### config.mk
export PLATFORM = asap7
export DESIGN_NAME = bpu_btb
export DESIGN_NICKNAME = d
export VERILOG_FILES = /design/src/rtl/bpu_btb_pkg.sv /design/src/rtl/bpu_btb_way.sv /design/src/rtl/bpu_btb.sv
export SDC_FILE = /design/constraint.sdc
export NUM_CORES = 2
export LEC_CHECK = 0
export BUFFER_PORTS_ARGS = -buffer_cell BUFx2_ASAP7_75t_R
export CAP_MARGIN = 20
export CORE_ASPECT_RATIO = 1.1
export CORE_UTILIZATION = 65
export CORNER = TC
export CTS_CLUSTER_DIAMETER = 50
export DETAILED_ROUTE_END_ITERATION = 8
export HOLD_SLACK_MARGIN = 10.0
export PLACE_DENSITY = 0.85
export SLEW_MARGIN = 20
export SYNTH_ARGS = -nofsm -noshare
export SYNTH_HDL_FRONTEND = slang
export SYNTH_SLANG_ARGS = --single-unit
### constraint.sdc
# times in ps, capacitances in fF
create_clock -name clk -period 835 [get_ports clk]
set_clock_uncertainty 5 [all_clocks]
set_input_delay 41.75 -clock clk [delete_from_list [all_inputs] [get_ports clk]]
set_output_delay 41.75 -clock clk [all_outputs]
set_load 1 [all_outputs]
### src/rtl/bpu_btb_pkg.sv
// Shared BPU constants: jump-op class encoding used by both the BTB and the RAS,
// plus the zero word used to clear address-wide outputs.
package bpu_btb_pkg;

  localparam logic [2:0] BTB_NONEOP        = 3'b000;
  localparam logic [2:0] BTB_BRANCHOP      = 3'b001;
  localparam logic [2:0] BTB_JUMPOP        = 3'b010;
  localparam logic [2:0] BTB_CALLOP        = 3'b011;
  localparam logic [2:0] BTB_RETOP         = 3'b100;
  localparam logic [2:0] BTB_CALLANDRETOP  = 3'b101;

  localparam logic [63:0] ZeroWord = 64'h0;

endpackage

### src/rtl/bpu_btb_way.sv
// One way of the BTB: flop-based storage for valid/tag/target/jumpop per set.
// Lookup read port, update probe port (valid+tag only), and one write/invalidate port.
module bpu_btb_way
  import bpu_btb_pkg::*;
#(
  parameter int SETS  = 16,
  parameter int TAG_W = 12,
  parameter int XLEN  = 64,
  parameter int IDX_W = $clog2(SETS)
) (
  input  logic             clk,
  input  logic             rst,
  input  logic [IDX_W-1:0] rd_idx,
  output logic             rd_valid,
  output logic [TAG_W-1:0] rd_tag,
  output logic [XLEN-1:0]  rd_target,
  output logic [2:0]       rd_jumpop,
  input  logic [IDX_W-1:0] pr_idx,
  output logic             pr_valid,
  output logic [TAG_W-1:0] pr_tag,
  input  logic             wr_en,
  input  logic             wr_inv,
  input  logic [IDX_W-1:0] wr_idx,
  input  logic [TAG_W-1:0] wr_tag,
  input  logic [XLEN-1:0]  wr_target,
  input  logic [2:0]       wr_jumpop
);

  logic [SETS-1:0]  valid_q;
  logic [TAG_W-1:0] tag_q    [SETS];
  logic [XLEN-1:0]  target_q [SETS];
  logic [2:0]       jumpop_q [SETS];

  // Only the valid bits need a reset; payload is ignored while invalid.
  always_ff @(posedge clk) begin
    if (rst) begin
      valid_q <= '0;
    end else if (wr_en) begin
      valid_q[wr_idx] <= !wr_inv;
    end
  end

  always_ff @(posedge clk) begin
    if (wr_en && !wr_inv) begin
      tag_q[wr_idx]    <= wr_tag;
      target_q[wr_idx] <= wr_target;
      jumpop_q[wr_idx] <= wr_jumpop;
    end
  end

  assign rd_valid  = valid_q[rd_idx];
  assign rd_tag    = tag_q[rd_idx];
  assign rd_target = target_q[rd_idx];
  assign rd_jumpop = jumpop_q[rd_idx];
  assign pr_valid  = valid_q[pr_idx];
  assign pr_tag    = tag_q[pr_idx];

endmodule

### src/rtl/bpu_btb.sv
// 2-way set-associative branch target buffer with a registered lookup stage.
// Hit, jump-op class and pc+4 feed the return-address stack.
module bpu_btb
  import bpu_btb_pkg::*;
#(
  parameter int SETS  = 16,
  parameter int TAG_W = 12,
  parameter int XLEN  = 64
) (
  input  logic            clk,
  input  logic            rst,
  input  logic            stall,
  input  logic            flush,
  input  logic [XLEN-1:0] pc_i,
  output logic            btb_hit_o,
  output logic [XLEN-1:0] btb_target_o,
  output logic [2:0]      btb_jumpop_o,
  output logic [XLEN-1:0] btb_retaddr_o,
  input  logic            upd_valid_i,
  input  logic [XLEN-1:0] upd_pc_i,
  input  logic [XLEN-1:0] upd_target_i,
  input  logic [2:0]      upd_jumpop_i
);

  localparam int IDX_W = $clog2(SETS);

  logic [IDX_W-1:0] lk_idx, up_idx;
  logic [TAG_W-1:0] lk_tag, up_tag;

  assign lk_idx = pc_i[IDX_W+1:2];
  assign lk_tag = pc_i[TAG_W+IDX_W+1:IDX_W+2];
  assign up_idx = upd_pc_i[IDX_W+1:2];
  assign up_tag = upd_pc_i[TAG_W+IDX_W+1:IDX_W+2];

  logic unused_upd_pc;
  assign unused_upd_pc = ^{upd_pc_i[XLEN-1:TAG_W+IDX_W+2], upd_pc_i[1:0]};

  logic             rd_valid  [2];
  logic [TAG_W-1:0] rd_tag    [2];
  logic [XLEN-1:0]  rd_target [2];
  logic [2:0]       rd_jumpop [2];
  logic             pr_valid  [2];
  logic [TAG_W-1:0] pr_tag    [2];
  logic             wr_en     [2];

  logic upd_inv;
  assign upd_inv = (upd_jumpop_i == BTB_NONEOP);

  for (genvar w = 0; w < 2; w++) begin : g_way
    bpu_btb_way #(
      .SETS (SETS),
      .TAG_W(TAG_W),
      .XLEN (XLEN)
    ) u_way (
      .clk      (clk),
      .rst      (rst),
      .rd_idx   (lk_idx),
      .rd_valid (rd_valid[w]),
      .rd_tag   (rd_tag[w]),
      .rd_target(rd_target[w]),
      .rd_jumpop(rd_jumpop[w]),
      .pr_idx   (up_idx),
      .pr_valid (pr_valid[w]),
      .pr_tag   (pr_tag[w]),
      .wr_en    (wr_en[w]),
      .wr_inv   (upd_inv),
      .wr_idx   (up_idx),
      .wr_tag   (up_tag),
      .wr_target(upd_target_i),
      .wr_jumpop(upd_jumpop_i)
    );
  end

  logic [SETS-1:0] lru_q;

  logic lk_hit0, lk_hit1, lk_hit, lk_way;
  assign lk_hit0 = rd_valid[0] && (rd_tag[0] == lk_tag);
  assign lk_hit1 = rd_valid[1] && (rd_tag[1] == lk_tag);
  assign lk_hit  = lk_hit0 || lk_hit1;
  assign lk_way  = !lk_hit0;

  logic up_m0, up_m1, alloc_way;
  assign up_m0 = pr_valid[0] && (pr_tag[0] == up_tag);
  assign up_m1 = pr_valid[1] && (pr_tag[1] == up_tag);

  always_comb begin
    alloc_way = lru_q[up_idx];
    if (up_m0)             alloc_way = 1'b0;
    else if (up_m1)        alloc_way = 1'b1;
    else if (!pr_valid[0]) alloc_way = 1'b0;
    else if (!pr_valid[1]) alloc_way = 1'b1;
  end

  // An invalidate clears every way holding the tag so no stale twin survives.
  always_comb begin
    wr_en[0] = 1'b0;
    wr_en[1] = 1'b0;
    if (upd_valid_i) begin
      if (upd_inv) begin
        wr_en[0] = up_m0;
        wr_en[1] = up_m1;
      end else begin
        wr_en[0] = !alloc_way;
        wr_en[1] = alloc_way;
      end
    end
  end

  // The update's LRU write comes last so it overrides a same-set lookup touch.
  always_ff @(posedge clk) begin
    if (rst) begin
      lru_q <= '0;
    end else begin
      if (!stall && !flush && lk_hit) lru_q[lk_idx] <= !lk_way;
      if (upd_valid_i && !upd_inv)    lru_q[up_idx] <= !alloc_way;
    end
  end

  always_ff @(posedge clk) begin
    if (rst || flush) begin
      btb_hit_o     <= 1'b0;
      btb_target_o  <= ZeroWord[XLEN-1:0];
      btb_jumpop_o  <= BTB_NONEOP;
      btb_retaddr_o <= ZeroWord[XLEN-1:0];
    end else if (!stall) begin
      btb_hit_o     <= lk_hit;
      btb_target_o  <= !lk_hit ? ZeroWord[XLEN-1:0] : (lk_hit0 ? rd_target[0] : rd_target[1]);
      btb_jumpop_o  <= !lk_hit ? BTB_NONEOP : (lk_hit0 ? rd_jumpop[0] : rd_jumpop[1]);
      btb_retaddr_o <= pc_i + XLEN'(4);
    end
  end

endmodule

==> metrics.txt <==
run status=complete, no violations; total die area=0.00334 mm²; remaining number of nets flagged by the antenna check after routing=0; std cell rows=216; total number of clock tree sinks=2,708; syn_area_per_cell=roughly 0.12 µm²; minimum clock period=between 700 and 800 ps; Sw Pwr=3.35 mW; ant diodes=0; Via density=8.82; arithmetic-cell share of the synthesized area counting full adders, half adders and majority gates=0%; count of buffers added by post-CTS timing repair for setup=0; total count of hold-check failures in the final report=0; HP Class=primary input to flop; share of the synthesized area in compound gates (AO/OA/AOI/OAI)=26.1%; die span in x=55.2 µm; cts bufs inserted=about 150; fraction of power consumed by combinational cells=23.0%; total wire length=51,200 µm; most common cell after layout, fill and taps aside=NAND2x1_ASAP7_75t_R; Finish-stage setup viols=0; CTS tree=built; Sum Neg Setup Slack=0 ps; sequential group share of total power=between 40% and 50%; leakage=1890 nW; Longest Clk Path Bufs=4; Crit Path Max Fanout=148; routed length per placed instance=3.01 µm; clock share of power=28.1%; required time at the worst-slack endpoint=942 ps; measured slew at the worst slew-check pin=~320 ps; arrival time at the worst endpoint=899 ps; # fillers=15,325; Die H=60.5 µm; share of total power consumed by net switching=between 20% and 30%; Initial Util=65.3%; number of top-level pins=332; maximum level of the CTS H-tree=4; critical path launch point type=primary input; clock-pin slew of the registers on the worst-case setup and hold paths=between 15 and 20 ps; port buffer count=283; via count of the first global-routing pass=128,847; Worst VDD drop=3.17 mV; pin count of the biggest net entering global routing=198; setup repair after global routing missed its margin=false; count of cell types in the netlist=45; synthesis-to-finish area growth=4.52%; max-slew violation count=0; Worst Setup Slack post-DPL=68.0 ps; worst slew margin relative to its limit=under 10%; Pre-Repair DR Iteration Count=8; part of the Yosys area used for sequential elements=between 30% and 40%; Clk Tree Root Cell=BUFx16f_ASAP7_75t_R; combinational family with the most area after synthesis=compound AO/OA/AOI/OAI gates; Tot GR Track Use=17.6%; timing-limited maximum frequency=1.26 GHz; internal power consumption=9.09 mW; core footprint=0.00310 mm²; number of warning messages in the yosys log=1; Max-Cap Viols=0; first-pass GRT wire length=74,500 µm; insertion delay to the later sink of the worst-skew pair=127 ps; most frequent cells in the layout=3,293 x NAND2x1_ASAP7_75t_R, 2,708 x DFFHQNx1_ASAP7_75t_R, 1,504 x OA211x2_ASAP7_75t_R, 1,483 x INVx1_ASAP7_75t_R, 1,374 x OA21x2_ASAP7_75t_R; netlist area before placement=0.00202 mm²; synthesized net count=roughly 17,000; vias post-DR=150,097; Worst Setup End Kind=flop; fraction of synthesized cell area in xor and xnor cells=less than 1%; flop and latch count out of synthesis=roughly 2,700; critical path type=primary input to flop; detailed router's first-iteration violation count=4,384; PD cells=approximately 5900 mW/mm²; routability congestion estimate=0.642; HPWL after DPL=31,000 µm; share of synthesized cell area in and, or, nand and nor gates=24.8%; Worst Setup Slack, final=43.3 ps; fraction of final layout cells sized beyond drive strength 1=29.1%; Final period util=94.8%; drc violations=0; remaining global-route overflow=0; # nets final=16,453; post-synthesis cell count=16,464
## layout make-up
type,count,area (µm²),share of cell area [%]
repair buffers,1265,114,5.38
clock inverters,38,5.44,0.257
clock buffers,225,77.0,3.64
inverters,1491,65.5,3.10
flip-flops and latches,2708,790,37.3
multi-input cells,10640,1040,49.4
well taps,650,19.0,0.896
## through the flow
step	utilization, %	power (mW)	hold WS (ps)	instance area [µm²]	std cells
floorplan	-	8.69	45.3	2020	16464
global placement	64.1	8.91	46.5	1990	16190
detailed placement	64.1	8.96	46.9	1990	16190
CTS	68.0	12.4	10.1	2110	17004
global route	68.2	12.7	10.5	2110	17017
finish	68.2	12.4	21.1	2110	17017
## registers in the layout, indices dropped and copies added, names as in the netlist
register,count
g_way.u_way.tag_q,384
g_way.u_way.valid_q,32
btb_target_o,64
g_way.u_way.target_q,2048
btb_retaddr_o,64
btb_jumpop_o,3
btb_hit_o,1
lru_q,16
g_way.u_way.jumpop_q,96
## critical path: stages
cell                  delay, ps
BUFx8_ASAP7_75t_R            28
BUFx10_ASAP7_75t_R           64
OR2x2_ASAP7_75t_R            52
OAI21x1_ASAP7_75t_R          13
AOI22x1_ASAP7_75t_R          26
AOI211x1_ASAP7_75t_R         36
OR3x1_ASAP7_75t_R            44
OR5x1_ASAP7_75t_R            49
OR4x1_ASAP7_75t_R            71
AO21x2_ASAP7_75t_R           64
BUFx24_ASAP7_75t_R           50
BUFx24_ASAP7_75t_R           45
AND3x1_ASAP7_75t_R           54
AO21x1_ASAP7_75t_R           23
## synthesized netlist by cell type, drive strengths merged
master / instances / area share [%]
AO32: 25 / 0.14
AND4: 119 / 0.60
OR4: 57 / 0.29
AND5: 20 / 0.12
OA33: 12 / 0.086
OR2: 23 / 0.099
OR3: 661 / 2.9
AO31: 3 / 0.035
BUF: 1625 / 6.1
NOR2: 360 / 1.6
AND2: 152 / 0.66
OA21: 1374 / 6.9
NOR3: 36 / 0.29
DFFHQN: 2708 / 39
OAI21: 485 / 2.8
OAI22: 8 / 0.058
XOR2: 37 / 0.29
AOI21: 290 / 1.7
AND3: 885 / 3.8
AOI211: 16 / 0.14
OR5: 20 / 0.12
XNOR2: 46 / 0.36
AO21: 1098 / 4.7
AO33: 18 / 0.13
OA221: 4 / 0.046
OA31: 9 / 0.097
OA22: 4 / 0.029
AO222: 1 / 0.0086
AO211: 27 / 0.31
INV: 1491 / 3.2
AOI22: 10 / 0.072
AO22: 12 / 0.078
NAND3: 13 / 0.10
NAND2: 3301 / 14
OA211: 1504 / 8.7
AOI221: 6 / 0.061
AO221: 4 / 0.029
## final timing paths
check	cells after the start	end	startpoint	slack (ps)
hold reg to reg	1	g_way[0].u_way.target_q[5][12]	g_way[0].u_way.target_q[5][12]	47
setup / recovery	14	g_way[0].u_way.target_q[1][19]	upd_pc_i[3]	43
hold / removal	6	btb_target_o[61]	flush	21
setup reg to reg	12	g_way[0].u_way.target_q[1][19]	g_way[1].u_way.tag_q[6][11]	93
## logic make-up after synthesis
family | after synthesis
simple gates | 5647
flops | 2708
xor+xnor | 83
compound gates | 4910
buf+inv | 3116
## power by group through the flow
stage	clock [mW]	combinational [mW]	sequential, mW
floorplan	0	2.53	6.17
global placement	0	2.70	6.21
detailed placement	0	2.74	6.22
CTS	3.47	2.81	6.10
global route	3.58	2.98	6.14
finish	3.49	2.86	6.09
## repair_timing
action,in CTS,in global routing
gates resized for setup,0,0
hold endpoints to repair,2522,0
hold buffers,551,0
## layer usage
layer	global-route usage [%]	wire, µm
M5	3.80	1820
M2	40.2	15600
M6	0.0810	96
M7	0.119	43
M4	5.94	9070
M3	36.0	24600
(Power assumes the default switching activity.)
